==> src/rtl/motor_pkg.sv <==
// Shared types and helpers for the differential motor mixer.
package motor_pkg;

  typedef enum logic [1:0] {
    S_IDLE    = 2'd0,
    S_COMPUTE = 2'd1,
    S_STEP    = 2'd2,
    S_WRITE   = 2'd3
  } state_t;

  function automatic int steer_shift(input int mag);
    return $clog2(mag);
  endfunction

  localparam int MAX_STEERING_MAG_DEF = 512;
  localparam int STEER_SHIFT = steer_shift(MAX_STEERING_MAG_DEF);

  // One slew step toward tgt; int width keeps the difference free of wrap.
  function automatic int slew_next(input int cur, input int tgt, input int step);
    int diff;
    diff = tgt - cur;
    if (step == 0 || (diff <= step && diff >= -step)) return tgt;
    else if (diff > 0) return cur + step;
    else return cur - step;
  endfunction

endpackage

==> src/rtl/motor_mixer_ramp_if.sv <==
// Steering FIFO pop side, two motor FIFO push sides, enable and watchdog flag.
interface motor_mixer_ramp_if #(
  parameter int STEERING_WIDTH = 10,
  parameter int MOTOR_WIDTH    = 8
);
  logic [STEERING_WIDTH-1:0] i_steering;
  logic                      i_empty;
  logic                      o_rd_en;
  logic                      i_enable;
  logic [MOTOR_WIDTH-1:0]    o_left_motor;
  logic                      i_left_full;
  logic                      o_left_wr_en;
  logic [MOTOR_WIDTH-1:0]    o_right_motor;
  logic                      i_right_full;
  logic                      o_right_wr_en;
  logic                      o_timeout;

  modport master (
    input  i_steering, i_empty, i_enable, i_left_full, i_right_full,
    output o_rd_en, o_left_motor, o_left_wr_en, o_right_motor, o_right_wr_en, o_timeout
  );

  modport slave (
    output i_steering, i_empty, i_enable, i_left_full, i_right_full,
    input  o_rd_en, o_left_motor, o_left_wr_en, o_right_motor, o_right_wr_en, o_timeout
  );
endinterface

==> src/rtl/steering_mixer.sv <==
// Combinational clamp, deadband, scale and left/right target computation.
module steering_mixer
  import motor_pkg::*;
#(
  parameter int STEERING_WIDTH   = 10,
  parameter int MOTOR_WIDTH      = 8,
  parameter int BASE_SPEED       = 128,
  parameter int MAX_STEERING_MAG = MAX_STEERING_MAG_DEF,
  parameter int DEADBAND         = 8
) (
  input  logic [STEERING_WIDTH-1:0] steering,
  input  logic                      enable,
  output logic [MOTOR_WIDTH-1:0]    left_tgt,
  output logic [MOTOR_WIDTH-1:0]    right_tgt
);
  localparam int SHIFT = steer_shift(MAX_STEERING_MAG);

  int s;
  int m;
  int adj;

  always_comb begin
    s = int'($signed(steering));
    if (s > MAX_STEERING_MAG) s = MAX_STEERING_MAG;
    else if (s < -MAX_STEERING_MAG) s = -MAX_STEERING_MAG;

    m = (s < 0) ? -s : s;
    if (m <= DEADBAND) m = 0;

    // m <= MAX_STEERING_MAG, so adj never exceeds BASE_SPEED
    adj = (m * BASE_SPEED) >> SHIFT;

    left_tgt  = MOTOR_WIDTH'(BASE_SPEED);
    right_tgt = MOTOR_WIDTH'(BASE_SPEED);
    if (m != 0) begin
      if (s > 0) right_tgt = MOTOR_WIDTH'(BASE_SPEED - adj);
      else       left_tgt  = MOTOR_WIDTH'(BASE_SPEED - adj);
    end
    if (!enable) begin
      left_tgt  = '0;
      right_tgt = '0;
    end
  end
endmodule

==> src/rtl/motor_mixer_ramp.sv <==
// Pops steering samples, slews left/right motor commands toward mixed targets
// and pushes both motor FIFOs together; a watchdog ramps to zero on starvation.
module motor_mixer_ramp
  import motor_pkg::*;
#(
  parameter int STEERING_WIDTH   = 10,
  parameter int MOTOR_WIDTH      = 8,
  parameter int BASE_SPEED       = 128,
  parameter int MAX_STEERING_MAG = MAX_STEERING_MAG_DEF,
  parameter int DEADBAND         = 8,
  parameter int SLEW_STEP        = 16,
  parameter int TIMEOUT_CYCLES   = 1000
) (
  input logic                clk,
  input logic                reset_n,
  motor_mixer_ramp_if.master bus
);
  localparam int WD_W = $clog2(TIMEOUT_CYCLES + 1);

  state_t                 state;
  logic [MOTOR_WIDTH-1:0] left_motor;
  logic [MOTOR_WIDTH-1:0] right_motor;
  logic [MOTOR_WIDTH-1:0] left_tgt;
  logic [MOTOR_WIDTH-1:0] right_tgt;
  logic [MOTOR_WIDTH-1:0] mix_left;
  logic [MOTOR_WIDTH-1:0] mix_right;
  logic [WD_W-1:0]        wd_cnt;
  logic                   timeout;
  logic                   fifos_ready;

  steering_mixer #(
    .STEERING_WIDTH  (STEERING_WIDTH),
    .MOTOR_WIDTH     (MOTOR_WIDTH),
    .BASE_SPEED      (BASE_SPEED),
    .MAX_STEERING_MAG(MAX_STEERING_MAG),
    .DEADBAND        (DEADBAND)
  ) u_mixer (
    .steering (bus.i_steering),
    .enable   (bus.i_enable),
    .left_tgt (mix_left),
    .right_tgt(mix_right)
  );

  assign fifos_ready = !bus.i_left_full && !bus.i_right_full;

  // Strobes are combinational so a pop can never fire against an empty FIFO.
  assign bus.o_rd_en = reset_n && !bus.i_empty &&
                       ((state == S_IDLE) || (state == S_WRITE && fifos_ready));
  assign bus.o_left_wr_en  = reset_n && (state == S_WRITE) && fifos_ready;
  assign bus.o_right_wr_en = reset_n && (state == S_WRITE) && fifos_ready;
  assign bus.o_left_motor  = left_motor;
  assign bus.o_right_motor = right_motor;
  assign bus.o_timeout     = timeout;

  always_ff @(posedge clk or negedge reset_n) begin
    if (!reset_n) begin
      state       <= S_IDLE;
      left_motor  <= '0;
      right_motor <= '0;
      left_tgt    <= '0;
      right_tgt   <= '0;
      wd_cnt      <= '0;
      timeout     <= 1'b0;
    end else begin
      case (state)
        S_IDLE: begin
          if (!bus.i_empty) begin
            wd_cnt <= '0;
            state  <= S_COMPUTE;
          end else if (wd_cnt == WD_W'(TIMEOUT_CYCLES)) begin
            timeout   <= 1'b1;
            left_tgt  <= '0;
            right_tgt <= '0;
            if (left_motor != '0 || right_motor != '0) state <= S_STEP;
          end else begin
            wd_cnt <= wd_cnt + 1'b1;
          end
        end
        S_COMPUTE: begin
          left_tgt  <= mix_left;
          right_tgt <= mix_right;
          timeout   <= 1'b0;
          state     <= S_STEP;
        end
        S_STEP: begin
          left_motor  <= MOTOR_WIDTH'(slew_next(int'(left_motor), int'(left_tgt), SLEW_STEP));
          right_motor <= MOTOR_WIDTH'(slew_next(int'(right_motor), int'(right_tgt), SLEW_STEP));
          state       <= S_WRITE;
        end
        S_WRITE: begin
          if (fifos_ready) begin
            // A fresh sample retargets from the current motor values.
            if (!bus.i_empty) begin
              wd_cnt <= '0;
              state  <= S_COMPUTE;
            end else if (left_motor != left_tgt || right_motor != right_tgt) begin
              state <= S_STEP;
            end else begin
              state <= S_IDLE;
            end
          end
        end
        default: state <= S_IDLE;
      endcase
    end
  end
endmodule

==> src/flat_wrapper.sv <==
// flat-port wrapper written by rule: the top's interface ports become plain ports
module motor_mixer_ramp_flat import motor_pkg::*;
#(
  parameter int STEERING_WIDTH   = 10,
  parameter int MOTOR_WIDTH      = 8,
  parameter int BASE_SPEED       = 128,
  parameter int MAX_STEERING_MAG = MAX_STEERING_MAG_DEF,
  parameter int DEADBAND         = 8,
  parameter int SLEW_STEP        = 16,
  parameter int TIMEOUT_CYCLES   = 1000
)
  (clk, reset_n, bus_i_steering, bus_i_empty, bus_i_enable, bus_i_left_full, bus_i_right_full, bus_o_rd_en, bus_o_left_motor, bus_o_left_wr_en, bus_o_right_motor, bus_o_right_wr_en, bus_o_timeout);
  motor_mixer_ramp_if #(.STEERING_WIDTH(STEERING_WIDTH), .MOTOR_WIDTH(MOTOR_WIDTH)) bus_i ();
  input logic clk;
  input logic reset_n;
  input wire logic [$bits(bus_i.i_steering)-1:0] bus_i_steering;
  input wire logic [$bits(bus_i.i_empty)-1:0] bus_i_empty;
  input wire logic [$bits(bus_i.i_enable)-1:0] bus_i_enable;
  input wire logic [$bits(bus_i.i_left_full)-1:0] bus_i_left_full;
  input wire logic [$bits(bus_i.i_right_full)-1:0] bus_i_right_full;
  output wire logic [$bits(bus_i.o_rd_en)-1:0] bus_o_rd_en;
  output wire logic [$bits(bus_i.o_left_motor)-1:0] bus_o_left_motor;
  output wire logic [$bits(bus_i.o_left_wr_en)-1:0] bus_o_left_wr_en;
  output wire logic [$bits(bus_i.o_right_motor)-1:0] bus_o_right_motor;
  output wire logic [$bits(bus_i.o_right_wr_en)-1:0] bus_o_right_wr_en;
  output wire logic [$bits(bus_i.o_timeout)-1:0] bus_o_timeout;
  assign bus_i.i_steering = bus_i_steering;
  assign bus_i.i_empty = bus_i_empty;
  assign bus_i.i_enable = bus_i_enable;
  assign bus_i.i_left_full = bus_i_left_full;
  assign bus_i.i_right_full = bus_i_right_full;
  assign bus_o_rd_en = bus_i.o_rd_en;
  assign bus_o_left_motor = bus_i.o_left_motor;
  assign bus_o_left_wr_en = bus_i.o_left_wr_en;
  assign bus_o_right_motor = bus_i.o_right_motor;
  assign bus_o_right_wr_en = bus_i.o_right_wr_en;
  assign bus_o_timeout = bus_i.o_timeout;
  motor_mixer_ramp #(.STEERING_WIDTH(STEERING_WIDTH), .MOTOR_WIDTH(MOTOR_WIDTH), .BASE_SPEED(BASE_SPEED), .MAX_STEERING_MAG(MAX_STEERING_MAG), .DEADBAND(DEADBAND), .SLEW_STEP(SLEW_STEP), .TIMEOUT_CYCLES(TIMEOUT_CYCLES)) u_core (.clk(clk), .reset_n(reset_n), .bus(bus_i));
endmodule
==> config.mk <==
export PLATFORM = asap7
export DESIGN_NAME = motor_mixer_ramp_flat
export DESIGN_NICKNAME = d
export VERILOG_FILES = /design/src/rtl/motor_pkg.sv /design/src/rtl/motor_mixer_ramp_if.sv /design/src/rtl/steering_mixer.sv /design/src/rtl/motor_mixer_ramp.sv /design/src/flat_wrapper.sv
export SDC_FILE = /design/constraint.sdc
export NUM_CORES = 1
export LEC_CHECK = 0
export ABC_AREA = 0
export BUFFER_PORTS_ARGS = -buffer_cell BUFx3_ASAP7_75t_R
export CAP_MARGIN = 20
export CORE_MARGIN = 0.5
export CORE_UTILIZATION = 26
export CORNER = TC
export CTS_BUF_LIST = BUFx16f_ASAP7_75t_R
export CTS_CLUSTER_SIZE = 40
export DETAILED_ROUTE_END_ITERATION = 7
export HOLD_SLACK_MARGIN = 6.0
export SLEW_MARGIN = 20
export SYNTH_ARGS = -nofsm -noshare
export SYNTH_HDL_FRONTEND = slang
export SYNTH_SLANG_ARGS = --single-unit
==> constraint.sdc <==
# times in ps, capacitances in fF
create_clock -name clk -period 520 [get_ports clk]
set_clock_uncertainty 20 [all_clocks]
set_input_delay 52 -clock clk [delete_from_list [all_inputs] [get_ports clk]]
set_output_delay 52 -clock clk [all_outputs]
set_load 5 [all_outputs]
==> results by stage, run 1 <==
Worst setup path:
- The delay contributed by the slowest stage of the critical path is about 86 ps.
- The worst setup path is launched from a flop.
- The worst-path cell with the longest stage delay is DFFASRHQNx1_ASAP7_75t_R.
- The critical path goes through XNOR2x1 -> OA21x2 -> AO32x1 -> OA21x2 -> OAI21x1 -> INVx1 -> FAx1 -> XNOR2x2 -> XNOR2x2 -> AND3x1 -> AO211x2.
- The setup check on the worst reg-to-reg path leaves a slack of 67 ps.
- The source of the critical timing path is u_core.left_tgt[4].
- The critical path is of the flop to flop type.
- STA classifies the critical path endpoint as a flop.
- Data on the critical path is required at its endpoint by 524 ps.
- The worst path arrival time is 457 ps.
- The startpoint identified for the worst register-to-register timing path is u_core.left_tgt[4].
- In this run the worst path has a maximum fanout of 6.

Timing:
- The count of pins over their slew limit is 0.
- Derived from the worst setup path, the maximum achievable clock frequency is 2.21 GHz.
- The final-report hold violation count is 0.
- The final count of negative-setup-slack endpoints is 0.
- Of the available clock period, the critical path in the final layout requires 0.871.
- The routed design could run at a clock period as short as 453 ps.
- The relative slew slack is 0.498.
- Setup repair after global routing left no endpoint under its margin.
- After routing, the total negative slack on setup checks comes to 0 ps.
- The worst-margin pin slew is 161 ps.

Synthesis:
- After synthesis, the cell types taking the most area are DFFASRHQNx1_ASAP7_75t_R (31%), XNOR2x2_ASAP7_75t_R (6.1%), NAND2x1_ASAP7_75t_R (5.5%), INVx1_ASAP7_75t_R (4.3%), AO21x1_ASAP7_75t_R (4.1%).
- The prevailing post-synth register cell is DFFASRHQNx1_ASAP7_75t_R.
- The number of distinct standard cells referenced by the synthesized netlist is 48.
- The synthesized netlist occupies a cell area of 55.3 um2.
- Of the post-synthesis cell area, the dominant cell type holds 0.308.
- The fraction of registers with async set or reset after synthesis is 1.00.
- The synthesis warning total is 1.
- The average instance area after synthesis is 0.132 um2.
- The sequential element share of the synthesized area is 0.308.
- The register bit total from synthesis is 45.
- The most area-hungry cell type in the Yosys netlist is DFFASRHQNx1_ASAP7_75t_R.
- Synthesis produced a netlist whose cell count is 419.

Floorplan:
- 36 I/O pins were placed.
- The die is 15.6 um tall.
- Measured along the x axis, the die boundary spans 15.6 um.
- The floorplan has 53 rows.
- The initial utilization of the core area, before any placement, comes to 0.266.
- The die covers 243 um2.
- The area inside the core boundary is 208 um2.

Global routing:
- The largest net degree at the start of global routing is 47.
- The number of global-route vias before repair is 3,851.
- For this run, the total global-route usage over all layers was measured as 0.0574.
- Summed over all layers, the global routing overflow is 0.
- The wire length of the first global-routing pass is approximately 1.8 mm.

Power and ir drop:
- The design draws 0.000816 W.
- Of the total power, registers draw 0.227.
- The share of total power dissipated in the clock network is 0.137.
- The power per standard cell area is 12,800 mW/mm2.
- The proportion of total power due to net switching is 0.451.
- The peak ir drop on the vdd network is between 2 and 3 mV.
- The analysis attributes to net switching a power of between 0.0003 and 0.0004 W.
- The static leakage is 45.4 nW.
- Of the total power, combinational logic draws 0.636.
- Internal power comes to 0.000447 W.

Drt:
- After detailed routing, the average wire length per cell comes to 1.91 um.
- Using the TritonRoute via totals, the vias-per-cell ratio works out to 6.89.
- After detailed routing, the number of remaining DRC violations is 0.
- After detailed routing, the total wire length is 1.14 mm.
- For this block, the initial DRC count from the detailed router was 114.
- Once detail routing completed, the nets flagged for antenna violations numbered 0.
- The pre-antenna-repair detailed-routing pass consisted of 4 iterations.
- The routed layout has 4,104 vias.

Placed design:
- Once detailed placement completed, the half-perimeter wirelength came to 895 um.
- Routability-driven placement finished with a final weighted congestion of about 0.54.
- The number of input and output port buffers inserted is 35.
- In this run, placement finished with an instance count of just under 600.

Clock network:
- The root buffer cell chosen for the clock tree is BUFx16f_ASAP7_75t_R.
- The maximum root-to-sink buffer count is 2.
- Clock tree synthesis found a total of 45 sinks.
- The total clock buffers created by CTS is 5.
- Clock-pin slew was measured on the worst setup and hold paths at 13 ps.
- The later pin in the worst-skew pair is clocked with a latency of 42 ps.
- The post-CTS setup-driven buffer insertion count is 0.
- The maximum level of the CTS H-tree is 2.
- The CTS tree is built.

Run status:
- The flow ran to the end, and the final reports show no timing, DRC or antenna violations.

Finish:
- The library cells used most frequently in the layout, excluding fill and tap cells, are INVx1_ASAP7_75t_R (55), DFFASRHQNx1_ASAP7_75t_R (45), TIEHIx1_ASAP7_75t_R (45).
- The number of antenna repair diodes is 0.
- Once layout is complete, the utilization of the core stands at 0.307.
- The area growth from synthesis to final layout is 15.4%.
- The count of cells in the finished layout, fillers not included, comes to 596.
- Of the cells placed in the final design, the portion with a size suffix greater than 1 is 0.316.
- Fill cells in the final layout number 975.
- The library cell used most frequently in the layout, excluding fill and tap cells, is INVx1_ASAP7_75t_R.
- The area of the multi-input gates is 33.9 um2.
- The register area is 17.1 um2.
- The final layout contains 506 nets.

Job:
- Across the run, the number of max-cap violations was 0.

Worst hold path:
- The path class of the tightest hold or removal check is input pin to asynchronous set/reset pin.
==> worst max-delay path: cells and delay by family (launching register included) <==
| kind | cells | cell delay [ps] |
|---|---|---|
| flip-flops | 1 | 86 |
| buffers and inverters | 1 | 19 |
| XOR/XNOR | 3 | 118 |
| AO/OA/AOI/OAI | 5 | 141 |
| adder cells (fa/ha/maj) | 1 | 26 |
| AND/OR/NAND/NOR | 1 | 25 |
==> cell usage after synthesis (2+ instances only) <==
master,count
NOR2x1_ASAP7_75t_R,11
NAND2x1_ASAP7_75t_R,35
AOI221x1_ASAP7_75t_R,2
INVx2_ASAP7_75t_R,2
OA211x2_ASAP7_75t_R,10
AND4x1_ASAP7_75t_R,4
MAJx2_ASAP7_75t_R,4
BUFx2_ASAP7_75t_R,14
NAND3x1_ASAP7_75t_R,6
AO22x1_ASAP7_75t_R,3
INVx1_ASAP7_75t_R,54
AOI21x1_ASAP7_75t_R,2
OAI21x1_ASAP7_75t_R,12
AO21x1_ASAP7_75t_R,26
XNOR2x2_ASAP7_75t_R,21
OA22x2_ASAP7_75t_R,3
OA31x2_ASAP7_75t_R,3
OAI22x1_ASAP7_75t_R,13
XOR2x2_ASAP7_75t_R,10
OR2x2_ASAP7_75t_R,6
AND3x1_ASAP7_75t_R,22
OR4x1_ASAP7_75t_R,5
XNOR2x1_ASAP7_75t_R,2
DFFASRHQNx1_ASAP7_75t_R,45
BUFx3_ASAP7_75t_R,3
BUFx4f_ASAP7_75t_R,2
BUFx6f_ASAP7_75t_R,2
AO32x1_ASAP7_75t_R,6
AOI22x1_ASAP7_75t_R,5
AND5x1_ASAP7_75t_R,6
AOI211x1_ASAP7_75t_R,2
AND2x2_ASAP7_75t_R,21
OR3x1_ASAP7_75t_R,19
OA21x2_ASAP7_75t_R,19
AO211x2_ASAP7_75t_R,2
AO221x1_ASAP7_75t_R,5
==> final cells by class <==
cell class,instances,area share
Clock inverter,3,0.00343
Clock buffer,5,0.0251
Tap cell,106,0.0484
Tie cell,45,0.0308
Sequential cell,45,0.267
Inverter,57,0.0400
Timing Repair Buffer,40,0.0546
Multi-Input combinational cell,295,0.530
==> per-layer routing <==
metal	wire length, um	vias to the layer above	share of wire	GRT usage
M2	466	2339	0.41	0.134
M5	30	0	0.026	0.0140
M6	0	0	0	0
M7	0	-	0	0
M3	573	187	0.50	0.118
M4	71	28	0.062	0.0126
M1	-	1550	-	-
==> state kept, by name, indices dropped and copies added, names as in the netlist <==
signal / count
u_core.right_tgt: 8
u_core.state: 2
u_core.bus.o_left_motor: 8
u_core.bus.o_right_motor: 8
u_core.wd_cnt: 10
u_core.left_tgt: 8
u_core.bus.o_timeout: 1
==> what timing repair did <==
action                                 CTS  global route
hold buffers                             1             0
gates resized for setup                  0             0
endpoints found under the hold margin    1             0
==> power groups by stage <==
stage / Sequential [W] / Clock, W / Combinational, W
floorplan: 0.000160 / 0 / 0.000477
global placement: 0.000186 / 0 / 0.000510
detailed placement: 0.000187 / 0 / 0.000517
CTS: 0.000185 / 0.000113 / 0.000518
global route: 0.000189 / 0.000116 / 0.000541
finish: 0.000185 / 0.000112 / 0.000519
==> metrics by stage <==
stage               instance area, um2  hold slack, ps  worst slack (ps)
floorplan                         57.3            10.8              80.0
global placement                  62.0            43.4              74.7
detailed placement                62.0            43.6              68.2
CTS                               63.8            12.5              65.9
global route                      63.8            12.0              55.0
finish                            63.8            4.68              67.1
==> cells by family after synthesis <==
family | synth area share
and+or+nand+nor | 0.238
xor gates and xnor gates | 0.0993
AOI/OAI and AO/OA | 0.262
DFF | 0.308
other | 0.000791
adders and majority gates | 0.0132
buffers and inverters | 0.0788
==> final timing paths <==
path	to	depth (start not counted)
max in group asynchronous	u_core.bus.o_left_motor[4]	1
worst min-delay path	u_core.bus.o_right_motor[7]	1
worst max register to register	u_core.bus.o_left_motor[6]	11
worst min register to register	u_core.right_tgt[2]	1
min in group clk	u_core.state[0]	3
worst max-delay path	u_core.bus.o_left_motor[6]	11
(Power assumes the default switching activity.)
==> inputs of run 2 (changes only) <==
Settings changed: ABC_AREA 0 to 1.
==> run 2 against run 1 <==
Compared with the run above: via count grew 9.1%; cell count grew 26%; core utilization down 0.41 points; area after synthesis up 19%; sequential cell count unchanged; sequential power fell by 4%; hold slack better by 2.4 ps; clock power is essentially flat; combinational power increased by 59%; critical path depth is 1 higher; design area increased by 18%; register-to-register slack better by 9.5 ps; largest cell class unchanged; highest routed layer unchanged.
==> results by stage, run 2 <==
Run status:
- The flow ran to the end, and the final reports show no timing, DRC or antenna violations.

Global routing:
- The wire length of the first global-routing pass is 2.03 mm (+11%).
- The total overflow reported by the global router is 0 (unchanged).
- The largest net degree at the start of global routing came to 48 (+2.1%).
- The number of global-route vias before repair is 4,192 (+8.9%).
- The global-route usage over all layers came to 0.0545 (-0.00294).

Clock network:
- The library cell used as clock root buffer is BUFx16f_ASAP7_75t_R.
- The post-CTS setup-driven buffer insertion count was 0 (unchanged).
- The maximum level of the CTS H-tree is 2 (unchanged).
- The total clock buffers created by CTS is 5 (unchanged).
- The post-cts resize count is 0 (unchanged).
- The maximum root-to-sink buffer count is 2 (unchanged).
- The CTS tree is built.
- The quantity of hold-fixing buffers added after cts came to 0 (-1).
- The total clock sinks was 45 (unchanged).
- The worst-skew pair later-pin latency was 42 ps (about the same).
- The clock-pin slew on the worst setup and hold paths is 12 ps (about the same).

Placed design:
- The number of input and output port buffers inserted is 35 (unchanged).
- The cell total after placement came to 742 (+26%).
- The detailed placement HPWL came to 1.03 mm (+15%).
- The weighted congestion reported at the end of routability-driven placement is 0.517 (-3.7%).

Worst setup path:
- The worst endpoint required time is 522 ps (-2 ps).
- The largest delay contributor family on the critical path is XOR/XNOR gates.
- The internal reg-to-reg setup slack is 77 ps (+10 ps).
- The worst path arrival time came to 446 ps (-11 ps).
- The number of buffer and inverter stages on the critical path came to 2 (+1).
- Walking the worst path, the cells encountered are XNOR2x2 -> INVx2 -> NOR2x1 -> NAND2x1 -> OAI21x1 -> NAND2x1 -> INVx1 -> FAx1 -> XNOR2x2 -> XOR2x2 -> NAND3x1 -> NAND2x1.
- The largest driver fanout on the critical path is 5 (-1).
- The dominant cell type by count on the critical path is NAND2x1_ASAP7_75t_R.
- The total stage count of the critical path is 12 (+1).
- The nature of the critical path endpoint is a flop.
- The critical path start-end classification is flop to flop.
- For this design, the slowest cell found on the critical path is DFFASRHQNx1_ASAP7_75t_R.
- STA classifies the critical path startpoint as a flop.
- The number of cells on the worst reg-to-reg path is 12 (+1).
- The delay contributed by the slowest stage of the critical path is 82 ps (-4 ps).

Synthesis:
- The netlist area before placement is 66.1 um2 (+19%).
- The largest total area in the synthesized netlist belongs to DFFASRHQNx1_ASAP7_75t_R.
- The number of distinct standard cells referenced by the synthesized netlist is 35 (-27%).
- The register bit total from synthesis was 45 (unchanged).
- The sequential element share of the synthesized area is 0.258 (-0.0502).
- Yosys instantiated no cell more often than NAND2x1_ASAP7_75t_R.
- The fraction of registers with async set or reset after synthesis is 1.00 (unchanged).
- The fraction of post-synthesis cell area in the top cell type by area is 0.258 (-0.0502).
- The commonest cells after synthesis are NAND2x1_ASAP7_75t_R (87), INVx1_ASAP7_75t_R (86), NOR2x1_ASAP7_75t_R (70).
- The synthesis warning total is 1 (unchanged).
- The average instance area after synthesis is 0.118 um2 (-10%).
- In the synthesized netlist the dominant register cell turns out to be DFFASRHQNx1_ASAP7_75t_R.
- The number of cells produced by synthesis is 559 (+33%).
- By area the synthesized netlist is led by DFFASRHQNx1_ASAP7_75t_R (26%), NAND2x1_ASAP7_75t_R (12%), OAI21x1_ASAP7_75t_R (11%), NOR2x1_ASAP7_75t_R (9.3%), AOI21x1_ASAP7_75t_R (6.5%).

Power and ir drop:
- The peak ir drop on the vdd network is 5.54 mV (+93%).
- The power per standard cell area is 14,800 mW/mm2 (+16%).
- The static leakage was 54.4 nW (+20%).

Floorplan:
- The effective utilization at floorplan came to 0.266 (-0.000351).
- The area inside the core boundary is 249 um2 (+20%).
- The number of top-level pins is 36 (unchanged).
- The die extent in y is 16.9 um (+8.7%).
- The row count is 58 (+9.4%).
- The full die area is 287 um2 (+18%).
- The width of the chip is 16.9 um (+8.7%).

Finish:
- Leaving out fill and tap cells, the most frequent cells in the layout are NAND2x1_ASAP7_75t_R (87), INVx1_ASAP7_75t_R (86), NOR2x1_ASAP7_75t_R (70).
- The net count of the finished layout is 650 (+28%).
- Counting flops per register, the top entry is u_core.wd_cnt.
- The number of antenna repair diodes was 0 (unchanged).
- The flip-flop count of the largest register, all copies and words added is 10 (unchanged).
- The ratio of cells with drive above 1 in the final layout is 0.216 (-0.100).
- The commonest non-fill, non-tap cell in the layout is NAND2x1_ASAP7_75t_R.
- The non-filler instance count after layout was 750 (+26%).
- From synthesis to final layout, the design area changed by 14.0%.

Drt:
- The routed wire length was 1.21 mm (+6.0%).
- The M2 layer wirelength in the final routing came to 535 um (+15%).
- The average vias per placed instance was 5.97 (-13%).
- The routed length per placed instance is 1.61 um (-16%).
- The total number of vias is 4,479 (+9.1%).
- The number of DRC violations after detailed routing is 0 (unchanged).
- The antenna violation net count after detailed routing is 0 (unchanged).
- The length of routed M4 wiring is 51 um (-28%).
- The length of routed M3 wiring is 601 um (+4.9%).
- The violation count after the first detailed-routing iteration is 72 (-37%).
- The highest metal layer used by the detailed router is M5.
- The number of detailed-routing iterations run before antenna repair is 3 (-1).

Timing:
- The share of the clock period used by the worst path was 0.853 (-0.0184).
- The relative slew slack is 0.506 (+0.00795).
- The worst-margin pin slew was 158 ps (-2.54 ps).
- The count of pins over their slew limit was 0 (unchanged).
- The highest achievable clock rate is 2.26 GHz (+2.2%).
- Setup repair after global routing left no endpoint under its margin.
- The worst hold slack is 7.10 ps (+2.42 ps).
- The total negative slack for setup checks is 0 ps (unchanged).
- The final-report hold violation count is 0 (unchanged).
- The final count of negative-setup-slack endpoints is 0 (unchanged).
- The final period demand of the worst path is 443 ps (-9.54 ps).

Worst hold path:
- In this run the worst hold path is classified as input pin to asynchronous set/reset pin.

Job:
- The number of maximum-capacitance violations is 0 (unchanged).
run 2: cell count changes in the layout (fill, tap and decap cells not counted), sizes merged, moves of 14 or more:
cell | before | now
AOI21 | 2 | 37
INV | 60 | 104
NOR2 | 12 | 76
OAI21 | 12 | 61
NAND2 | 35 | 98
OR3 | 19 | 5
run 2: layout make-up:
class,instances,area [um2]
Fill cell,1191,173
Sequential cell,45,17.1
Timing Repair Buffer,36,3.15
Clock buffer,5,1.60
Inverter,101,4.74
Multi-Input combinational cell,399,43.2
Tie cell,45,1.97
Tap cell,116,3.38
Clock inverter,3,0.262
run 2: final timing paths:
path | startpoint | end
setup / recovery | u_core.bus.o_left_motor[5] | u_core.bus.o_left_motor[6]
hold / removal | reset_n | u_core.bus.o_right_motor[2]
setup reg to reg | u_core.bus.o_left_motor[5] | u_core.bus.o_left_motor[6]
hold reg to reg | u_core.right_tgt[7] | u_core.right_tgt[7]
max in group asynchronous | reset_n | u_core.left_tgt[4]
min in group clk | bus_i_empty | u_core.state[0]
run 2: per-layer routing:
metal  vias up  global-route usage
M1        1858                   -
M2        2470               0.136
M3         127               0.109
M4          24              0.0100
M5           0              0.0101
M6           0                   0
M7           -                   0
run 2: where the power goes:
group          switching, W  internal [W]  total (W)
Combinational      0.000507      0.000320   0.000827
Sequential        0.0000536      0.000123   0.000177
Clock             0.0000427     0.0000693   0.000112
run 2: per-stage QoR:
stage                     power [W]  setup WS [ps]   util  area (um2)
after floorplan            0.000920           84.5      -        68.0
after global placement      0.00101           78.3  0.296        73.5
after detailed placement    0.00101           76.4  0.296        73.5
after CTS                   0.00112           75.3  0.303        75.3
after global routing        0.00117           57.4  0.303        75.3
final                       0.00112           76.6  0.303        75.3
run 2: kinds of logic after synthesis:
logic type / Yosys count / synth area share
AOI/OAI and AO/OA: 136 / 0.234
xor gates and xnor gates: 34 / 0.0827
adders and majority gates: 2 / 0.00507
buffers and inverters: 114 / 0.0880
DFF: 45 / 0.258
other: 1 / 0.000662
and+or+nand+nor: 227 / 0.332
